[src/rtl/ctrl_uart_tx_pkg.sv]
// Shared types and ASCII constants for the control-event UART reporter.
// encode() maps a control event onto its key character, optionally uppercase.
package ctrl_uart_tx_pkg;

  typedef enum logic [2:0] {
    NOEVENT,
    LEFT,
    RIGHT,
    DOWN,
    DROP,
    HOLD,
    ROTATE,
    ROTATE_REV
  } control_type;

  typedef enum logic [1:0] {
    IDLE,
    SEND,
    WAIT_BUSY,
    WAIT_DONE
  } state_e;

  typedef enum logic [1:0] {
    CHAR,
    CR,
    LF
  } phase_e;

  localparam logic [7:0] ASCII_LEFT       = 8'h61;
  localparam logic [7:0] ASCII_RIGHT      = 8'h64;
  localparam logic [7:0] ASCII_DOWN       = 8'h77;
  localparam logic [7:0] ASCII_DROP       = 8'h73;
  localparam logic [7:0] ASCII_HOLD       = 8'h63;
  localparam logic [7:0] ASCII_ROTATE     = 8'h78;
  localparam logic [7:0] ASCII_ROTATE_REV = 8'h7A;
  localparam logic [7:0] ASCII_CR         = 8'h0D;
  localparam logic [7:0] ASCII_LF         = 8'h0A;
  localparam logic [7:0] ASCII_CASE_BIT   = 8'h20;

  function automatic logic [7:0] encode(control_type ev, logic upper);
    logic [7:0] code;
    case (ev)
      LEFT:       code = ASCII_LEFT;
      RIGHT:      code = ASCII_RIGHT;
      DOWN:       code = ASCII_DOWN;
      DROP:       code = ASCII_DROP;
      HOLD:       code = ASCII_HOLD;
      ROTATE:     code = ASCII_ROTATE;
      ROTATE_REV: code = ASCII_ROTATE_REV;
      default:    code = 8'h00;
    endcase
    if (upper) code = code & ~ASCII_CASE_BIT;
    return code;
  endfunction

endpackage

[src/rtl/ctrl_uart_tx_event_fifo.sv]
// Generic FIFO of DEPTH (power of two) entries of type T; head is shown combinationally.
// Push while full and pop while empty are ignored; full is judged before a same-cycle pop.
module event_fifo #(
  parameter int unsigned DEPTH = 8,
  parameter type         T     = logic [7:0]
) (
  input  logic clk_i,
  input  logic rst_ni,
  input  logic push_i,
  input  T     data_i,
  input  logic pop_i,
  output T     head_o,
  output logic full_o,
  output logic empty_o
);

  localparam int unsigned AW = (DEPTH > 1) ? $clog2(DEPTH) : 1;
  localparam int unsigned CW = AW + 1;

  T              mem_q [DEPTH];
  logic [AW-1:0] wr_ptr_q;
  logic [AW-1:0] rd_ptr_q;
  logic [CW-1:0] count_q;
  logic          do_push;
  logic          do_pop;

  assign full_o  = (count_q == CW'(DEPTH));
  assign empty_o = (count_q == '0);
  assign head_o  = mem_q[rd_ptr_q];
  assign do_push = push_i && !full_o;
  assign do_pop  = pop_i && !empty_o;

  always_ff @(posedge clk_i or negedge rst_ni) begin
    if (!rst_ni) begin
      wr_ptr_q <= '0;
      rd_ptr_q <= '0;
      count_q  <= '0;
    end else begin
      if (do_push) wr_ptr_q <= wr_ptr_q + 1'b1;
      if (do_pop)  rd_ptr_q <= rd_ptr_q + 1'b1;
      case ({do_push, do_pop})
        2'b10:   count_q <= count_q + 1'b1;
        2'b01:   count_q <= count_q - 1'b1;
        default: count_q <= count_q;
      endcase
    end
  end

  // Storage needs no reset: entries are only read once the count says they were written.
  always_ff @(posedge clk_i) begin
    if (do_push) mem_q[wr_ptr_q] <= data_i;
  end

endmodule

[src/rtl/ctrl_uart_tx.sv]
// Queues control events and reports each as one ASCII byte through a uart core handshake.
// Define CTRL_UART_TX_NEWLINE_EN to follow every character with CR then LF.
module ctrl_uart_tx
  import ctrl_uart_tx_pkg::*;
#(
  parameter int unsigned DEPTH = 8,
  parameter int unsigned UPPER = 0
) (
  input  logic        clk_i,
  input  logic        reset_n_i,
  input  control_type event_i,
  input  logic        event_valid_i,
  input  logic        is_transmitting_i,
  output logic        transmit_o,
  output logic [7:0]  tx_byte_o,
  output logic        full_o,
  output logic        busy_o,
  output logic        overflow_o
);

  state_e      state_q, state_d;
  phase_e      phase_q, phase_d;
  logic [7:0]  tx_byte_q, tx_byte_d;
  logic        overflow_q, overflow_d;
  logic        offered;
  logic        push;
  logic        pop;
  logic        fifo_empty;
  control_type head;

  assign offered    = event_valid_i && (event_i != NOEVENT);
  assign push       = offered && !full_o;
  assign overflow_d = overflow_q || (offered && full_o);

  event_fifo #(
    .DEPTH (DEPTH),
    .T     (control_type)
  ) u_fifo (
    .clk_i   (clk_i),
    .rst_ni  (reset_n_i),
    .push_i  (push),
    .data_i  (event_i),
    .pop_i   (pop),
    .head_o  (head),
    .full_o  (full_o),
    .empty_o (fifo_empty)
  );

  always_comb begin
    state_d   = state_q;
    phase_d   = phase_q;
    tx_byte_d = tx_byte_q;
    pop       = 1'b0;
    case (state_q)
      IDLE: begin
`ifdef CTRL_UART_TX_NEWLINE_EN
        // A pending CR/LF takes priority over the queue so the line completes first.
        if (phase_q == CR) begin
          tx_byte_d = ASCII_CR;
          state_d   = SEND;
        end else if (phase_q == LF) begin
          tx_byte_d = ASCII_LF;
          state_d   = SEND;
        end else
`endif
        if (!fifo_empty && (phase_q == CHAR)) begin
          pop       = 1'b1;
          tx_byte_d = encode(head, UPPER != 0);
          phase_d   = CHAR;
          state_d   = SEND;
        end
      end
      SEND:      state_d = WAIT_BUSY;
      WAIT_BUSY: if (is_transmitting_i) state_d = WAIT_DONE;
      WAIT_DONE: begin
        if (!is_transmitting_i) begin
          state_d = IDLE;
`ifdef CTRL_UART_TX_NEWLINE_EN
          case (phase_q)
            CHAR:    phase_d = CR;
            CR:      phase_d = LF;
            default: phase_d = CHAR;
          endcase
`endif
        end
      end
      default:   state_d = IDLE;
    endcase
  end

  always_ff @(posedge clk_i or negedge reset_n_i) begin
    if (!reset_n_i) begin
      state_q    <= IDLE;
      phase_q    <= CHAR;
      tx_byte_q  <= 8'h00;
      overflow_q <= 1'b0;
    end else begin
      state_q    <= state_d;
      phase_q    <= phase_d;
      tx_byte_q  <= tx_byte_d;
      overflow_q <= overflow_d;
    end
  end

  assign transmit_o = (state_q == SEND);
  assign tx_byte_o  = tx_byte_q;
  assign overflow_o = overflow_q;
`ifdef CTRL_UART_TX_NEWLINE_EN
  assign busy_o = (state_q != IDLE) || !fifo_empty || (phase_q != CHAR);
`else
  assign busy_o = (state_q != IDLE) || !fifo_empty;
`endif

endmodule

[config.mk]
export PLATFORM = asap7
export DESIGN_NAME = ctrl_uart_tx
export DESIGN_NICKNAME = d
export VERILOG_FILES = /design/src/rtl/ctrl_uart_tx_pkg.sv /design/src/rtl/ctrl_uart_tx_event_fifo.sv /design/src/rtl/ctrl_uart_tx.sv
export SDC_FILE = /design/constraint.sdc
export NUM_CORES = 1
export LEC_CHECK = 0
export ABC_AREA = 1
export BUFFER_PORTS_ARGS = -buffer_cell BUFx2_ASAP7_75t_R
export CELL_PAD_IN_SITES_DETAIL_PLACEMENT = 1
export CELL_PAD_IN_SITES_GLOBAL_PLACEMENT = 1
export CORE_UTILIZATION = 52
export CORNER = WC
export DETAILED_ROUTE_END_ITERATION = 10
export GPL_ROUTABILITY_DRIVEN = 0
export PLACE_DENSITY_LB_ADDON = 0.1
export SKIP_CTS_REPAIR_TIMING = 1
export SLEW_MARGIN = 40
export SYNTH_ARGS = -nofsm -noshare
export SYNTH_HDL_FRONTEND = slang
export SYNTH_SLANG_ARGS = --single-unit
[constraint.sdc]
# times in ps, capacitances in fF
create_clock -name clk_i -period 680 [get_ports clk_i]
set_clock_uncertainty 5 [all_clocks]
set_input_delay 68 -clock clk_i [delete_from_list [all_inputs] [get_ports clk_i]]
set_output_delay 68 -clock clk_i [all_outputs]
set_load 1 [all_outputs]
[asap7_excerpts/config.mk]
# Excerpt of asap7/config.mk
# The design's config.mk overrides what is set with ?=.
export DONT_USE_CELLS          = *x1p*_ASAP7* *xp*_ASAP7*
export DONT_USE_CELLS          += SDF* ICG*
export MIN_ROUTING_LAYER       ?= M2
export MIN_CLK_ROUTING_LAYER   ?= M4
export MAX_ROUTING_LAYER       ?= M7
[asap7_excerpts/tech.lef]
# Excerpt of asap7/lef/asap7_tech_1x_201209.lef
LAYER M1
  TYPE ROUTING ;
  DIRECTION VERTICAL ;
  PITCH 0.036 ;
  WIDTH 0.018 ;
END M1
LAYER M2
  TYPE ROUTING ;
  DIRECTION HORIZONTAL ;
  WIDTH 0.018 ;
  PITCH 0.045 0.036 ;
END M2
LAYER M3
  TYPE ROUTING ;
  DIRECTION VERTICAL ;
  PITCH 0.036 ;
  WIDTH 0.018 ;
END M3
LAYER M4
  TYPE ROUTING ;
  DIRECTION HORIZONTAL ;
  PITCH 0.048 ;
  WIDTH 0.024 ;
END M4
LAYER M5
  TYPE ROUTING ;
  DIRECTION VERTICAL ;
  PITCH 0.048 ;
  WIDTH 0.024 ;
END M5
LAYER M6
  TYPE ROUTING ;
  DIRECTION HORIZONTAL ;
  PITCH 0.064 ;
  WIDTH 0.032 ;
END M6
LAYER M7
  TYPE ROUTING ;
  DIRECTION VERTICAL ;
  PITCH 0.064 ;
  WIDTH 0.032 ;
  TYPE ROUTING ;
  DIRECTION VERTICAL ;
END M7
# Excerpt of asap7/lef/asap7sc7p5t_28_R_1x_220121a.lef
SITE asap7sc7p5t
  CLASS CORE ;
  SIZE 0.054 BY 0.270 ;
END asap7sc7p5t
[asap7_excerpts/setRC.tcl]
# Excerpt of asap7/setRC.tcl
# Resistance in kohm and capacitance in fF, per um of wire. Final timing uses extracted values instead.
set_layer_rc -layer M2 -resistance 4.62311E-02 -capacitance 1.84542E-01
set_layer_rc -layer M3 -resistance 3.63251E-02 -capacitance 1.53955E-01
set_layer_rc -layer M4 -resistance 2.03083E-02 -capacitance 1.89434E-01
set_layer_rc -layer M5 -resistance 1.93005E-02 -capacitance 1.71593E-01
set_layer_rc -layer M6 -resistance 1.18619E-02 -capacitance 1.76146E-01
set_layer_rc -layer M7 -resistance 1.25311E-02 -capacitance 1.47030E-01
set_wire_rc -signal -resistance 3.23151E-02 -capacitance 1.73323E-01
set_wire_rc -clock -resistance 5.13971E-02 -capacitance 1.44549E-01
[asap7_excerpts/cells.lib]
/* An excerpt, not the whole library; the values are those that the flow read. Cells: for some kinds
   of gate, the type with the most instances after synthesis of run 1. It also covers part of the
   worst setup path after layout of run 1. Some of that path's arcs have their delay table, in full.
   Where several tables fit an arc's edges, the slowest sets its delay; tables that set no delay on
   this path are left out. All files have the units and conditions of the first. Everything else is
   left out. */
/* asap7/lib/NLDM/asap7sc7p5t_AO_RVT_SS_nldm_211120.lib.gz */
library (asap7sc7p5t_AO_RVT_SS_nldm_211120) {
  delay_model : table_lookup;
  capacitive_load_unit (1,ff);
  leakage_power_unit : "1pW";
  time_unit : "1ps";
  voltage_unit : "1V";
  nom_temperature : 100;
  nom_voltage : 0.63;
  operating_conditions (PVT_0P63V_100C) {
    process : 1;
    temperature : 100;
    voltage : 0.63;
  }
  lu_table_template (delay_template_7x7_x1) {
    variable_1 : input_net_transition;
    variable_2 : total_output_net_capacitance;
  }
  cell (AOI21x1_ASAP7_75t_R) {
    area : 0.11664;
    pin (Y) {
      direction : output;
      function : "(!A1 * !B) + (!A2 * !B)";
      timing () {
        related_pin : "B";
        timing_sense : negative_unate;
        timing_type : combinational;
        when : "(A1 * !A2)";
        cell_fall (delay_template_7x7_x1) {
          index_1 ("5, 10, 20, 40, 80, 160, 320");
          index_2 ("0.36, 0.72, 1.44, 2.88, 5.76, 11.52, 23.04");
          values ( \
            "7.54271, 8.94355, 11.7421, 17.096, 27.7262, 48.7609, 90.5385", \
            "9.34375, 10.7954, 13.5252, 18.9195, 29.5741, 50.6164, 92.3416", \
            "12.3471, 14.2213, 17.3243, 22.6154, 33.2502, 54.3644, 96.0555", \
            "16.5252, 19.1656, 23.3249, 30.1635, 41.1507, 62.0488, 103.577", \
            "22.3744, 25.931, 31.9735, 41.4654, 55.6346, 77.4629, 118.696", \
            "30.7902, 35.6054, 43.9406, 56.9606, 76.8699, 106.009, 150.045", \
            "42.9402, 49.5255, 60.7004, 78.4038, 106.171, 147.247, 206.729" \
          );
        }
      }
    }
    pin (A1) {
      direction : input;
      capacitance : 1.02945;
      rise_capacitance : 1.02081;
      fall_capacitance : 1.02945;
    }
    pin (A2) {
      direction : input;
      capacitance : 0.885352;
      rise_capacitance : 0.885352;
      fall_capacitance : 0.883103;
    }
    pin (B) {
      direction : input;
      capacitance : 1.06635;
      rise_capacitance : 1.06635;
      fall_capacitance : 1.06424;
    }
  }
}
/* asap7/lib/NLDM/asap7sc7p5t_INVBUF_RVT_SS_nldm_220122.lib.gz */
library (asap7sc7p5t_INVBUF_RVT_SS_nldm_211120) {
  cell (INVx1_ASAP7_75t_R) {
    area : 0.04374;
    leakage_power () {
      value : 707.158;
    }
    pin (Y) {
      direction : output;
      function : "!A";
    }
    pin (A) {
      direction : input;
      capacitance : 0.578766;
      rise_capacitance : 0.578766;
      fall_capacitance : 0.578112;
    }
  }
}
/* asap7/lib/NLDM/asap7sc7p5t_OA_RVT_SS_nldm_211120.lib.gz */
library (asap7sc7p5t_OA_RVT_SS_nldm_211120) {
  cell (OAI21x1_ASAP7_75t_R) {
    area : 0.11664;
    leakage_power () {
      value : 1909.21;
    }
    pin (Y) {
      direction : output;
      function : "(!A1 * !A2) + (!B)";
    }
    pin (A1) {
      direction : input;
      capacitance : 1.02824;
      rise_capacitance : 1.02824;
      fall_capacitance : 1.01848;
    }
    pin (A2) {
      direction : input;
      capacitance : 0.874367;
      rise_capacitance : 0.874367;
      fall_capacitance : 0.872499;
    }
    pin (B) {
      direction : input;
      capacitance : 1.16756;
      rise_capacitance : 1.16664;
      fall_capacitance : 1.16756;
    }
  }
}
/* asap7/lib/NLDM/asap7sc7p5t_SEQ_RVT_SS_nldm_220123.lib */
library (asap7sc7p5t_SEQ_RVT_SS_nldm_220123) {
  lu_table_template (delay_template_7x7) {
    variable_1 : input_net_transition;
    variable_2 : total_output_net_capacitance;
  }
  cell (DFFASRHQNx1_ASAP7_75t_R) {
    area : 0.37908;
    pin (QN) {
      direction : output;
      function : "IQN";
      timing () {
        related_pin : "CLK";
        timing_sense : non_unate;
        timing_type : rising_edge;
        cell_fall (delay_template_7x7) {
          index_1 ("5, 10, 20, 40, 80, 160, 320");
          index_2 ("0.72, 1.44, 2.88, 5.76, 11.52, 23.04, 46.08");
          values ( \
            "80.3453, 89.6984, 103.894, 124.444, 157.11, 215.258, 327.35", \
            "82.1774, 91.5516, 105.75, 126.286, 158.988, 217.08, 329.112", \
            "85.879, 95.2297, 109.433, 129.978, 162.66, 220.817, 332.963", \
            "92.7843, 102.134, 116.347, 136.878, 169.595, 227.733, 339.94", \
            "103.8, 113.186, 127.4, 147.952, 180.674, 238.76, 350.848", \
            "119.48, 128.851, 143.06, 163.615, 196.357, 254.443, 366.515", \
            "141.763, 151.05, 165.217, 185.76, 218.484, 276.574, 388.898" \
          );
        }
      }
    }
    pin (CLK) {
      direction : input;
      capacitance : 0.433982;
      rise_capacitance : 0.433982;
      fall_capacitance : 0.433396;
    }
    pin (D) {
      direction : input;
      capacitance : 0.527811;
      rise_capacitance : 0.527811;
      fall_capacitance : 0.521693;
    }
    pin (RESETN) {
      direction : input;
      capacitance : 0.704025;
      rise_capacitance : 0.704025;
      fall_capacitance : 0.701066;
    }
    pin (SETN) {
      direction : input;
      capacitance : 1.02641;
      rise_capacitance : 1.02641;
      fall_capacitance : 1.0259;
    }
    ff (IQN,IQNN) {
      clear : "!SETN";
      clocked_on : "CLK";
      next_state : "!D";
      preset : "!RESETN";
    }
  }
  cell (DFFHQNx1_ASAP7_75t_R) {
    area : 0.2916;
    leakage_power () {
      value : 3148.24;
    }
    pin (QN) {
      direction : output;
      function : "IQN";
    }
    pin (CLK) {
      direction : input;
      capacitance : 0.446638;
      rise_capacitance : 0.446567;
      fall_capacitance : 0.446638;
    }
    pin (D) {
      direction : input;
      capacitance : 0.524726;
      rise_capacitance : 0.524726;
      fall_capacitance : 0.518657;
    }
    ff (IQN,IQNN) {
      clocked_on : "CLK";
      next_state : "!D";
    }
  }
}
/* asap7/lib/NLDM/asap7sc7p5t_SIMPLE_RVT_SS_nldm_211120.lib.gz */
library (asap7sc7p5t_SIMPLE_RVT_SS_nldm_211120) {
  lu_table_template (delay_template_7x7_x1) {
    variable_1 : input_net_transition;
    variable_2 : total_output_net_capacitance;
  }
  cell (AND2x4_ASAP7_75t_R) {
    area : 0.1458;
    pin (Y) {
      direction : output;
      function : "(A * B)";
      timing () {
        related_pin : "B";
        timing_sense : positive_unate;
        timing_type : combinational;
        cell_fall (delay_template_7x7_x1) {
          index_1 ("5, 10, 20, 40, 80, 160, 320");
          index_2 ("2.88, 5.76, 11.52, 23.04, 46.08, 92.16, 184.32");
          values ( \
            "27.274, 31.8126, 39.748, 54.1699, 82.3439, 138.339, 250.042", \
            "28.8199, 33.4569, 41.3343, 55.7993, 83.9422, 139.936, 251.659", \
            "32.4194, 37.0414, 44.9391, 59.4154, 87.6378, 143.589, 255.31", \
            "39.4953, 43.9945, 51.88, 66.2392, 94.3813, 150.322, 262.038", \
            "50.3322, 55.2363, 63.3995, 77.981, 106.042, 161.738, 273.452", \
            "64.9086, 70.3989, 78.9589, 93.7569, 122.221, 178.089, 289.758", \
            "84.5638, 90.6354, 99.9345, 115.356, 143.649, 199.659, 311.316" \
          );
        }
      }
    }
    pin (A) {
      direction : input;
      capacitance : 0.952813;
      rise_capacitance : 0.952813;
      fall_capacitance : 0.933266;
    }
    pin (B) {
      direction : input;
      capacitance : 0.914873;
      rise_capacitance : 0.914334;
      fall_capacitance : 0.914873;
    }
  }
  cell (NAND2x1_ASAP7_75t_R) {
    area : 0.08748;
    leakage_power () {
      value : 1019.9;
    }
    pin (Y) {
      direction : output;
      function : "(!A) + (!B)";
    }
    pin (A) {
      direction : input;
      capacitance : 0.924899;
      rise_capacitance : 0.924899;
      fall_capacitance : 0.89242;
    }
    pin (B) {
      direction : input;
      capacitance : 0.924444;
      rise_capacitance : 0.924352;
      fall_capacitance : 0.924444;
    }
  }
}
; Yosys cells after proc, flatten, opt, wreduce, memory -nomap -nowiden
; Memory sizes are Yosys's and may differ from the RTL's.
; Index checks and enable logic that the tools add are counted.
[op_classes]
n_addsub = 4
multipliers = 0
div = 0
order_cmp = 0
n_eq_ne = 16
shifts = 0
n_mux = 10
bitwise = 0
reduce_logical = 16
[ops]
columns = op, n
row1 = $pmux W7 S7, 1
row2 = $eq A3 B3 Y1 const B, 4
row3 = $pmux W2 S4, 1
row4 = $pmux W4 S2, 1
row5 = $add A3 B1 Y3 const B, 2
row6 = $eq A2 B2 Y1 const B, 3
row7 = $eq A3 B2 Y1 const B, 2
row8 = $mux W2, 3
row9 = $ne A2 B2 Y1 const B, 3
row10 = $logic_and A1 B1 Y1, 5
row11 = $add A4 B1 Y4 const B, 1
row12 = $eq A2 B1 Y1 const B, 2
row13 = $eq A4 B4 Y1 const B, 1
row14 = $logic_not A4 Y1, 1
row15 = $mux W1, 4
row16 = $reduce_bool A2 Y1, 2
row17 = $sub A4 B1 Y4 const B, 1
row18 = $eq A3 B1 Y1 const B, 1
row19 = $reduce_and A3 Y1, 1
row20 = $reduce_bool A3 Y1, 1
row21 = $logic_not A1 Y1, 2
row22 = $logic_not A2 Y1, 1
row23 = $logic_or A1 B1 Y1, 2
row24 = $reduce_and A2 Y1, 1
[word_totals]
ff_bits = 21
latch_bits = 0
ram_bits = 24
romBits = 0
in_bits = 7
elab_cells = 53
n_memories = 1
[memory_table]
columns = memory, depth, width, rd, rd_clocked_by_memory_dff, wr, line
row1 = u_fifo.mem_q, 8, 3, 1, 0, 1, ctrl_uart_tx_event_fifo.sv:20  ; T mem_q [DEPTH];

; Depth between registers and ports, before layout
; Gate-level depths: netlist of run 1.
[logic_depth]
ltp_word = 6
depth_mapped = 13

; Hierarchy
; Synthesis of run 1 repeated with hierarchy kept, for this count alone.
[unflattened]
cells_unflattened = 277
hier_area_um2 = 35.852
[by_module_without_submodules]
columns = mod, n_inst, cells_each, area_per_inst_um2, seq_area_each_um2
row1 = event_fifo, 1, 214, 27.935, 10.789
row2 = ctrl_uart_tx, 1, 63, 7.917, 3.412

; Worst setup path after synthesis of run 1
; Ideal clock, no wire load.
[synth_path]
path_kind = register -> register
startpoint = register u_fifo.count_q[0]
endpoint = register u_fifo.count_q[2]
setup_ps = 34.5
arrival_ps = 431.2
setup_slack_ps = 209.3
path_stages_with_launch = 14
n_path_buf = 1
path_cell_list = DFFASRHQNx1 > INVx5 > NOR2x2 > NAND2x2 > NAND2x2 > BUFx12f > NAND2x2 > INVx1 > FAx1 > INVx1 > AOI21x1 > INVx1 > NAND2x1 > XOR2x2
[synth_via]
elab_chain_len = 6
word_cells_on_any_way = 15
cone_classes = add/sub: 2 / eq/ne: 3 / mux: 3 / reduce/logical: 7
[synth_lines]
columns = element, line
row1 = start: declaration, ctrl_uart_tx_event_fifo.sv:23  ; logic [CW-1:0] count_q;
row2 = start signal: assignment, ctrl_uart_tx_event_fifo.sv:42  ; 2'b10: count_q <= count_q + 1'b1;
row3 = start signal: assignment, ctrl_uart_tx_event_fifo.sv:43  ; 2'b01: count_q <= count_q - 1'b1;
row4 = start signal: assignment, ctrl_uart_tx_event_fifo.sv:44  ; default: count_q <= count_q;
row5 = $logic_not A4 Y1 or $eq A4 B4 Y1 (tied branches), "ctrl_uart_tx_event_fifo.sv:28, ctrl_uart_tx_event_fifo.sv:27"
row6 = $mux W1 or $logic_not A1 Y1 (tied branches), "ctrl_uart_tx.sv:66, ctrl_uart_tx_event_fifo.sv:30, ctrl_uart_tx.sv:32"
row7 = $mux W1 or $logic_and A1 B1 Y1 (tied branches), "ctrl_uart_tx.sv:54, ctrl_uart_tx.sv:32"
row8 = $logic_and A1 B1 Y1 (on tied branches), "ctrl_uart_tx_event_fifo.sv:31, ctrl_uart_tx_event_fifo.sv:30"
row9 = $eq A2 B1 Y1 or $eq A2 B2 Y1 (tied branches), ctrl_uart_tx_event_fifo.sv:41  ; case ({do_push, do_pop})
row10 = $pmux W4 S2 or $reduce_bool A2 Y1 (tied branches), --
; Several ways; a longest one is shown, not always the timed one.
; A chain may end at the register's enable or synchronous reset.

; Worst setup path after layout of run 1
; Same ends and word-level chain as after synthesis.

; The excerpt's cells in the synthesized netlist of run 1
[synth_cell_usage]
columns = cell, n, total_area_um2
row1 = INVx1, 51, 2.231
row2 = NAND2x1, 46, 4.024
row3 = OAI21x1, 31, 3.616
row4 = DFFHQNx1, 24, 6.998
row5 = AOI21x1, 23, 2.683
row6 = DFFASRHQNx1, 19, 7.203
row7 = AND2x4, 2, 0.292
row8 = other types (22), 72, 8.034
row9 = all cells, 268, 35.079

; Slew, load and delay along the final worst setup path of run 1
; Loads are pin plus wire capacitance. Wire resistance can move a delay away from a plain table lookup.
[layout_launch]
path_kind = register -> register
launch_clock_arrival_ps = 79.3
[layout_arcs]
columns = cell, pins, edges, input_wire_delay_ps, in_slew_ps, load_fF, cell_delay_ps
row1 = DFFASRHQNx1, CLK to QN, rise to fall, 0.0, 57.9, 4.18, 130.2
row2 = AND2x2, A to Y, fall to fall, 0.3, 75.2, 0.98, 51.4
row3 = AND2x4, B to Y, fall to fall, 0.0, 15.3, 3.01, 30.9
row4 = NOR2x2, B to Y, fall to rise, 0.2, 15.3, 13.35, 52.7
row5 = NAND2x2, B to Y, rise to fall, 0.9, 107.4, 3.02, 33.2
row6 = INVx1, A to Y, fall to rise, 0.2, 39.4, 1.47, 26.8
row7 = FAx1, CI to CON, rise to fall, 0.1, 31.4, 0.62, 27.8
row8 = INVx1, A to Y, fall to rise, 0.0, 38.2, 2.51, 33.6
row9 = AOI21x1, B to Y, rise to fall, 0.2, 44.8, 0.64, 19.4
row10 = INVx1, A to Y, fall to rise, 0.0, 31.1, 1.00, 20.2
row11 = NAND2x1, B to Y, rise to fall, 0.1, 23.4, 0.96, 15.6
row12 = XOR2x2, A to Y, fall to rise, 0.1, 16.7, 0.76, 48.6
[layout_capture]
arrival_ps = 571.9
required_ps = 729.6
setup_slack_ps = 157.7

==> results.toml, run 1 <==
[outcome]
status = "finished, final reports clean"

[power_and_ir_drop]
power.total_w = 0.0003430
ir_drop_mv = 1.676
leakagePower_nw = 354.7
power_density_nw_per_um2 = 8938

[drt]
post_drt_wl_per_cell_um = 1.541
drt-initial-drc-count = 32
vias = 2070
wl_m2_um = 239
drc_errors = 0
dr.pass1.iters = 3
wl_m3_um = 283
ant_nets = 0
wirelength_um = 561
m4_length_um = 28
via_per_inst = 5.687

[critical_path]
crit_arrival_ps = 572
ff2ff_path_depth = 11
ff2ff_setup_slack_ps = 158
path_cells = "AND2x2, AND2x4, NOR2x2, NAND2x2, INVx1, FAx1, INVx1, AOI21x1, INVx1, NAND2x1, XOR2x2"
cpMaxStageDelayCell = "DFFASRHQNx1"
cp-start-kind = "flip-flop"
cp.required_ps = 730
cp-startpoint = "u_fifo.count_q[0]"
r2r-start = "u_fifo.count_q[0]"
crit_fanout = 12
worst_setup_path_end_kind = "flip-flop"
slowest_delay_ps = 130
critPathKind = "reg2reg"
crit_top_cell = "INVx1"

[floorplan]
die_w_um = 10.21
die_y_um = 10.21
rows = 30
coreArea_um2 = 66.05
start_util_pct = 53.11
io-pin-count = 19
dieArea_um2 = 104.3

[timing]
maxSlewViolCount = 0
grt_setup_unrepaired = "false"
setup_violations = 0
period_share_pct = 76.80
min_period_ps = 522.3
worst_pin_slew_ps = 133.5
fin_tns_setup_ps = 0
final_hold_viol_count = 0
slew_headroom_pct = 58.27
max_freq_mhz = 1915

[synth]
netlist_area_um2 = 35.08
synth.largest_area_cell = "DFFASRHQNx1"
netlist_instances = 268
synth_warnings = 1
synthTopCellsByArea = "DFFASRHQNx1 21%, DFFHQNx1 20%, NAND2x1 11%"
synth.avg_cell_area_um2 = 0.1309
synth_seq_area_share_pct = 40.48
synth_ff_type = "DFFHQNx1"
yosys.area.top_type_share_pct = 20.53
ys_async_sr_fraction_pct = 44.19
synth_cell_types = 29
ys_ff_latch = 43

[job]
max_cap_violations = 0

[clock_network]
cts.sinks = 43
path_clk_slew_ps = 58
cts_buffers = 5
insertion_delay_ps = 80
h-tree-depth = 2
cts_tree = "done"
clock_path_buffers = 2
cts-root-buf = "BUFx2"

[global_route]
grt-ovfl-total = 0
track_usage_pct = 7.297
grt_max_degree = 20
grt_pass1_wl_um = 941
grt_pass1_vias = 2044

[finish]
fin_area_um2 = 38.37
fillers = 500
insertedDiodeCount = 0
drive_above_1_share_pct = 20.07
final_util_pct = 58.10
area_growth_pct = 9.395
nets = 311

[min_path]
min_path_cells = 2
min_from = "is_transmitting_i"
hold_class = "in2reg"

[placed_design]
place_area_um2 = 37.24
dp_hpwl_um = 430.7
port_buffers = 17
-- cell usage in the layout (no fill, tap or decap), types with 4 or more instances in the layout --
cell / n
DFFHQNx1: 24
DFFASRHQNx1: 19
BUFx2: 26
XOR2x2: 7
AOI21x1: 23
OAI21x1: 31
NOR2x1: 11
NAND2x1: 46
OA21x2: 6
INVx1: 51
TIEHIx1: 19
BUFx3: 4
OR3x1: 7
AND2x2: 5
-- per-layer routing --
metal	GRT usage [%]	share of wire, %	up-vias
M1	-	-	862
M2	16.67	43	1139
M3	14.88	50	54
M4	2.444	5.0	15
M5	1.501	1.8	0
M6	0	0	0
M7	0	0	-
-- path summary, 6_finish.rpt --
path,end
setup / recovery,u_fifo.count_q[2]
hold / removal,state_q[0]
setup reg to reg,u_fifo.count_q[2]
hold reg to reg,tx_byte_o[3]
max in group asynchronous,u_fifo.wr_ptr_q[0]
min in group asynchronous,tx_byte_o[0]
-- power by group --
group	leakage, nW	total [W]	switching, W	internal, W
Combinational	224	0.000180	0.000103	0.0000771
Sequential	120	0.000131	0.0000240	0.000107
Clock	10.8	0.0000313	0.0000184	0.0000129
-- final cells by class --
cell class	count	area [µm²]	share of cell area, %
multi-input combinational	155	16.56	43.16
sequential	43	14.20	37.01
inverter	55	2.537	6.611
tap	60	1.750	4.559
timing repair buffer	23	1.735	4.521
tie	20	0.8748	2.280
clock buffer	8	0.7144	1.862
-- state kept, by name, summed over array words and instances (netlist names) --
signal / count
u_fifo.count_q: 4
u_fifo.wr_ptr_q: 3
u_fifo.mem_q: 24
state_q: 2
overflow_o: 1
tx_byte_o: 6
u_fifo.rd_ptr_q: 3
-- critical path: cells and delay by family (launching register included) --
family | cells | cell delay (ps)
simple gates | 5 | 184
flops | 1 | 130
buf+inv | 3 | 81
xor+xnor | 1 | 49
fa+ha+maj | 1 | 28
compound gates | 1 | 19
-- logic make-up after synthesis --
logic type | count (synthesis) | synth area share [%]
and+or+nand+nor | 79 | 20.86
xor gates and xnor gates | 8 | 3.658
AOI/OAI and AO/OA | 67 | 22.11
adders and majority gates | 1 | 0.5819
DFF | 43 | 40.48
buffers and inverters | 68 | 12.05
other | 2 | 0.2494
-- cells in the mapped netlist (2+ instances only) --
master / number
INVx1: 51
NAND2x1: 46
OAI21x1: 31
DFFHQNx1: 24
AOI21x1: 23
DFFASRHQNx1: 19
NOR2x1: 11
BUFx6f: 7
OR3x1: 7
XOR2x2: 7
OA21x2: 6
AND2x2: 5
BUFx2: 4
AND3x1: 3
AO21x1: 3
NAND2x2: 3
AND2x4: 2
AOI22x1: 2
INVx3: 2
NOR2x2: 2
OAI22x1: 2
-- stage by stage --
step / hold slack, ps / setup WS (ps) / cells
detailed placement: 80.97 / 167.3 / 351
global route: 3.808 / 134.5 / 364
CTS: -11.64 / 158.2 / 359
finish: 7.768 / 157.7 / 364
floorplan: 34.75 / 209.3 / 286
global placement: 79.68 / 177.9 / 351
Power figures use the tool's default switching activity.
==> inputs of run 2 (changes only) <==
Settings changed: CORE_UTILIZATION 52 to 43.
Clock period 680 ps to 430 ps, I/O delays scaled along.
==> run 2 against run 1 <==
- the run now ends with negative setup slack unresolved
- clock power up 73%
- core utilization down 7.4 points
- critical path depth unchanged
- clock-buffer cell count unchanged
- setup slack worse by 170 ps
- register-to-register slack worse by 170 ps
- routed wire length up 3.9%
- critical endpoint unchanged
- largest cell class unchanged
- largest power group unchanged
==> results.toml, run 2 (synthesis results as in run 1) <==
[outcome]
status = "finished, violations left"
violations = "negative setup slack"

[critical_path]
slowest_delay_ps = 129
crit_top_cell = "INVx1"
cp-startpoint = "u_fifo.count_q[0]"
crit_arrival_ps = 496
crit_fanout = 3
ff2ff_setup_slack_ps = -14
cpMaxStageDelayCell = "DFFASRHQNx1"
cp_num_buf_inv = 3
cp.required_ps = 482
critPathKind = "reg2reg"
ff2ff_path_depth = 11
path_delay_family = "simple AND/OR/NAND/NOR gates"
cp-start-kind = "flip-flop"
worst_setup_path_end_kind = "flip-flop"
path_cells = "AND2x2, AND2x4, NOR2x2, NAND2x2, INVx2, FAx1, INVx1, AOI21x1, INVx1, NAND2x1, XOR2x2"
r2r_end = "u_fifo.count_q[2]"
r2r-start = "u_fifo.count_q[0]"

[drt]
vias = 2136
drc_errors = 0
via_per_inst = 5.449
ant_nets = 0
wirelength_um = 583
dr.pass1.iters = 3
drt-initial-drc-count = 29
post_drt_wl_per_cell_um = 1.487

[placed_design]
pre_cts_ws_ps = -11.66
port_buffers = 17
place_area_um2 = 38.75
dp_hpwl_um = 453.6

[timing]
max_freq_mhz = 2254
final_hold_viol_count = 0
maxSlewViolCount = 0
setup_violations = 1
min_period_ps = 443.6
period_share_pct = 103.2
worst_pin_slew_ps = 137.5
slew_headroom_pct = 57.04
fin_ws_ps = -13.61
grt_setup_unrepaired = "true"

[clock_network]
h-tree-depth = 2
clock_path_buffers = 2
path_clk_slew_ps = 62
cts.sinks = 43
insertion_delay_ps = 83
cts_tree = "done"
cts-root-buf = "BUFx2"
cts_buffers = 5

[global_route]
grt_pass1_wl_um = 983
grt_max_degree = 20
grt-ovfl-total = 0
track_usage_pct = 6.298
grt_pass1_vias = 2100

[power_and_ir_drop]
leakagePower_nw = 386.4
power_density_nw_per_um2 = 13820
ir_drop_mv = 2.486

[min_path]
hold_class = "in2async"

[floorplan]
rows = 33
start_util_pct = 43.92
die_w_um = 11.03
io-pin-count = 19
coreArea_um2 = 79.87
die_y_um = 11.03
dieArea_um2 = 121.7

[finish]
fin_area_um2 = 40.50
regMostFlops = "u_fifo.mem_q"
mostFrequentLayoutCell = "INVx1"
largest_reg_flops = 24
nets = 333
insertedDiodeCount = 0
fillers = 578
area_growth_pct = 15.46
multiInputGateArea_um2 = 16.74
drive_above_1_share_pct = 26.99
seqCellArea_um2 = 14.20
final_cell_mix = "49 x INVx1, 48 x BUFx2, 44 x NAND2x1"

[job]
max_cap_violations = 0
[run 2: cell count changes in the layout (fill, tap and decap cells not counted), moves of 2 or more]
cell | previous run | this run
NAND2x2 | 3 | 5
BUFx3 | 4 | 2
INVx2 | 1 | 3
INVx1 | 51 | 49
NAND2x1 | 46 | 44
BUFx2 | 26 | 48
[run 2: worst max path at each step]
stage	cells after the start	end	slack (ps)
5_1_grt	12	u_fifo.count_q[2]	-33
2_1_floorplan	13	u_fifo.count_q[2]	-36
3_3_place_gp	11	u_fifo.count_q[2]	0.5
6_report	11	u_fifo.count_q[2]	-14
4_1_cts	11	u_fifo.count_q[2]	-18
3_5_place_dp	11	u_fifo.count_q[2]	-12
[run 2: final cells by class]
cell class | count | area share, %
Sequential cell | 43 | 35.06
Timing Repair Buffer | 45 | 8.351
Multi-Input combinational cell | 155 | 41.32
Clock buffer | 8 | 2.016
Inverter | 55 | 6.335
Tap cell | 66 | 4.752
Tie cell | 20 | 2.160
[run 2: tightest hold or removal path, stage by stage]
cell and delay [ps]:
BUFx2 19, BUFx2 23, BUFx2 69
[run 2: metrics by stage]
| step | total power (W) | TNS [ps] | utilization (%) | hold slack (ps) | cells |
|---|---|---|---|---|---|
| floorplan | 0.0004676 | -35.88 | - | 9.752 | 286 |
| detailed placement | 0.0005064 | -11.66 | 48.52 | 66.77 | 374 |
| CTS | 0.0005593 | -31.54 | 49.54 | -38.98 | 382 |
| global route | 0.0005878 | -38.51 | 50.71 | 4.341 | 392 |
| finish | 0.0005598 | -13.61 | 50.71 | 7.421 | 392 |
| global placement | 0.0005033 | 0 | 48.52 | 66.84 | 374 |
[run 2: where the power goes]
group,switching [W],internal (W),leakage [nW]
sequential,0.0000348,0.000170,120
combinational,0.000168,0.000133,254
clock,0.0000294,0.0000248,13.2
total,0.000232,0.000327,386
[run 2: routing by layer]
metal,routed length [µm],track usage [%]
M3,296,12.62
M4,27,1.971
M6,0,0
M2,250,14.68
M5,10,1.365
M7,0,0
==> inputs of run 3 (changes only) <==
Settings changed: ABC_AREA 1 to unset, CORE_UTILIZATION 43 to 44.
==> run 3 against run 2 <==
- the flow now finishes without violations
- design area is 7.5% lower
- setup slack better by 21 ps
- die area is 7.4% lower
- core utilization is 1.4 points higher
- register-to-register slack better by 21 ps
- clock power is 15% lower
- flip-flop and latch count stayed put
- combinational power is 6.6% lower
- fmax is 4.9% higher
- sequential share of layout area is 2.8 points higher
- critical endpoint unchanged
- largest cell class unchanged
- highest routed layer unchanged
==> results.toml, run 3 <==
[synth]
synth_seq_area_share_pct = 43.46
synth.avg_cell_area_um2 = 0.1402
synth-xor-area-share_pct = 3.927
yosys.area.top_type_share_pct = 22.04
netlist_area_um2 = 32.67
synth_ff_type = "DFFHQNx1"
ys_ff_latch = 43
synth.largest_area_cell = "DFFASRHQNx1"
synth_comb_area_leader = "simple AND/OR/NAND/NOR gates"
synth_warnings = 1
synth_compound_area_share_pct = 18.83
synth_cell_types = 32
netlist_instances = 233
synth_common_cells = "30 x INVx1, 30 x NOR2x1, 24 x DFFHQNx1, 20 x AO21x1, 19 x DFFASRHQNx1"
synthTopCellsByArea = "DFFASRHQNx1 22%, DFFHQNx1 21%, NOR2x1 8.0%"
synth-simple-area-share_pct = 24.77
synth_adder_area_share_pct = 0.6247
ys_async_sr_fraction_pct = 44.19

[power_and_ir_drop]
power_density_nw_per_um2 = 14350
p_sw_w = 0.0001954
p_int_w = 0.0003421
ir_drop_mv = 2.983
leakagePower_nw = 353.0
combPwrFrac_pct = 52.2
power.total_w = 0.0005378
pwr-share-clk_pct = 8.5
p_sw_share_pct = 36.33
pwr-share-seq_pct = 39.2

[drt]
wirelength_um = 563
m4_length_um = 33
vias = 2055
post_drt_wl_per_cell_um = 1.627
ant_nets = 0
via_per_inst = 5.939
drt-initial-drc-count = 32
wl_m3_um = 283
wl_m2_um = 238
dr.pass1.iters = 3
drc_errors = 0

[floorplan]
dieArea_um2 = 112.7
rows = 31
die_w_um = 10.62
coreArea_um2 = 71.86
start_util_pct = 45.47
die_y_um = 10.62
io-pin-count = 19

[placed_design]
place_area_um2 = 36.42
placedCellCount = 334
port_buffers = 17
dp_hpwl_um = 431.9

[global_route]
grt_pass1_wl_um = 930
grt_pass1_vias = 1979
grt-ovfl-total = 0
track_usage_pct = 6.551
grt_max_degree = 27

[finish]
drive_above_1_share_pct = 35.56
insertedDiodeCount = 0
layout.cells.non_filler = 346
regMostFlops = "u_fifo.mem_q"
nets = 291
area_growth_pct = 14.68
mostFrequentLayoutCell = "BUFx2"
fin_area_um2 = 37.47
final_cell_mix = "39 x BUFx2, 31 x INVx1, 29 x NOR2x1"
largest_reg_flops = 24

[timing]
fin_tns_setup_ps = 0
final_hold_viol_count = 0
max_freq_mhz = 2364
period_share_pct = 98.38
min_period_ps = 423.0
maxSlewViolCount = 0
whs_ps = 6.612
worst_pin_slew_ps = 132.0
setup_violations = 0
slew_headroom_pct = 58.74
grt_setup_unrepaired = "true"

[critical_path]
cp-start-kind = "flip-flop"
crit_arrival_ps = 479
critPathKind = "reg2reg"
worst_setup_path_end_kind = "flip-flop"
cp.required_ps = 486
ff2ff_setup_slack_ps = 7
r2r-start = "u_fifo.count_q[2]"
crit_fanout = 4
cp-startpoint = "u_fifo.count_q[2]"

[job]
max_cap_violations = 0

[clock_network]
insertion_delay_ps = 82
cts_tree = "done"
h-tree-depth = 2
cts.sinks = 43
path_clk_slew_ps = 60
cts_buffers = 5
cts-root-buf = "BUFx2"
clock_path_buffers = 2

[min_path]
hold_class = "in2async"

[outcome]
status = "finished, final reports clean"
-- run 3: cell count changes after synthesis, sizes merged, moves of 5 or more --
cell   previous run  this run
XOR2              7         0
AO21              3        32
NOR3              0         5
AND4              0         8
OA211             0        14
XNOR2             1         8
NOR2             13        30
NAND2            49        17
OAI21            31         0
AOI21            23         0
INV              55        30
-- run 3: critical path: stages (launching register included) --
cell and delay [ps]:
DFFASRHQNx1 116, AND4x2 63, OR2x2 36, NOR2x2 20
FAx1 39, INVx1 22, AND3x1 26, AO21x1 34
XNOR2x2 43
-- run 3: per-stage QoR --
| stage | utilization, % | worst slack, ps |
|---|---|---|
| 4_1_cts | 51.57 | 3.500 |
| 3_3_place_gp | 50.68 | 15.99 |
| 6_report | 52.14 | 6.964 |
| 2_1_floorplan | - | -3.321 |
| 5_1_grt | 52.14 | -4.445 |
| 3_5_place_dp | 50.68 | 8.412 |
-- run 3: area by class of cell --
| type | count | area [µm²] |
|---|---|---|
| flip-flops and latches | 43 | 14.20 |
| tie cells | 20 | 0.8748 |
| repair buffers | 37 | 2.799 |
| clock buffers | 7 | 0.5978 |
| inverters | 30 | 1.312 |
| well taps | 62 | 1.808 |
| clock inverters | 1 | 0.04374 |
| fillers | 524 | 34.39 |
| multi-input cells | 146 | 15.83 |
-- run 3: cells by family after synthesis --
kind of cell | count (synthesis)
buf+inv | 42
flops | 43
simple gates | 82
other cells | 2
compound gates | 55
fa+ha+maj | 1
xor+xnor | 8
-- run 3: power by group through the flow --
| stage | Sequential [W] | Clock (W) | Combinational (W) |
|---|---|---|---|
| 5_1_grt | 0.000215 | 0.0000494 | 0.000297 |
| 3_3_place_gp | 0.000215 | 0 | 0.000277 |
| 4_1_cts | 0.000212 | 0.0000466 | 0.000281 |
| 3_5_place_dp | 0.000215 | 0 | 0.000280 |
| 6_report | 0.000211 | 0.0000459 | 0.000281 |
| 2_1_floorplan | 0.000212 | 0 | 0.000245 |
-- run 3: layer usage --
metal / track usage, % / vias to the layer above / part of all wire, %
M4: 2.286 / 9 / 5.9
M2: 14.53 / 1143 / 42
M3: 13.59 / 53 / 50
M5: 1.359 / 0 / 1.4
M7: 0 / - / 0
M6: 0 / 0 / 0
M1: - / 850 / -
-- run 3: path summary, 6_finish.rpt --
check                                     endpoint  depth (start not counted)
worst max register to register   u_fifo.count_q[2]                          8
min in group clk_i              u_fifo.mem_q[7][2]                          3
max in group asynchronous        u_fifo.count_q[3]                          3
worst max-delay path             u_fifo.count_q[2]                          8
worst min-delay path            u_fifo.wr_ptr_q[2]                          3
worst min register to register          overflow_o                          2
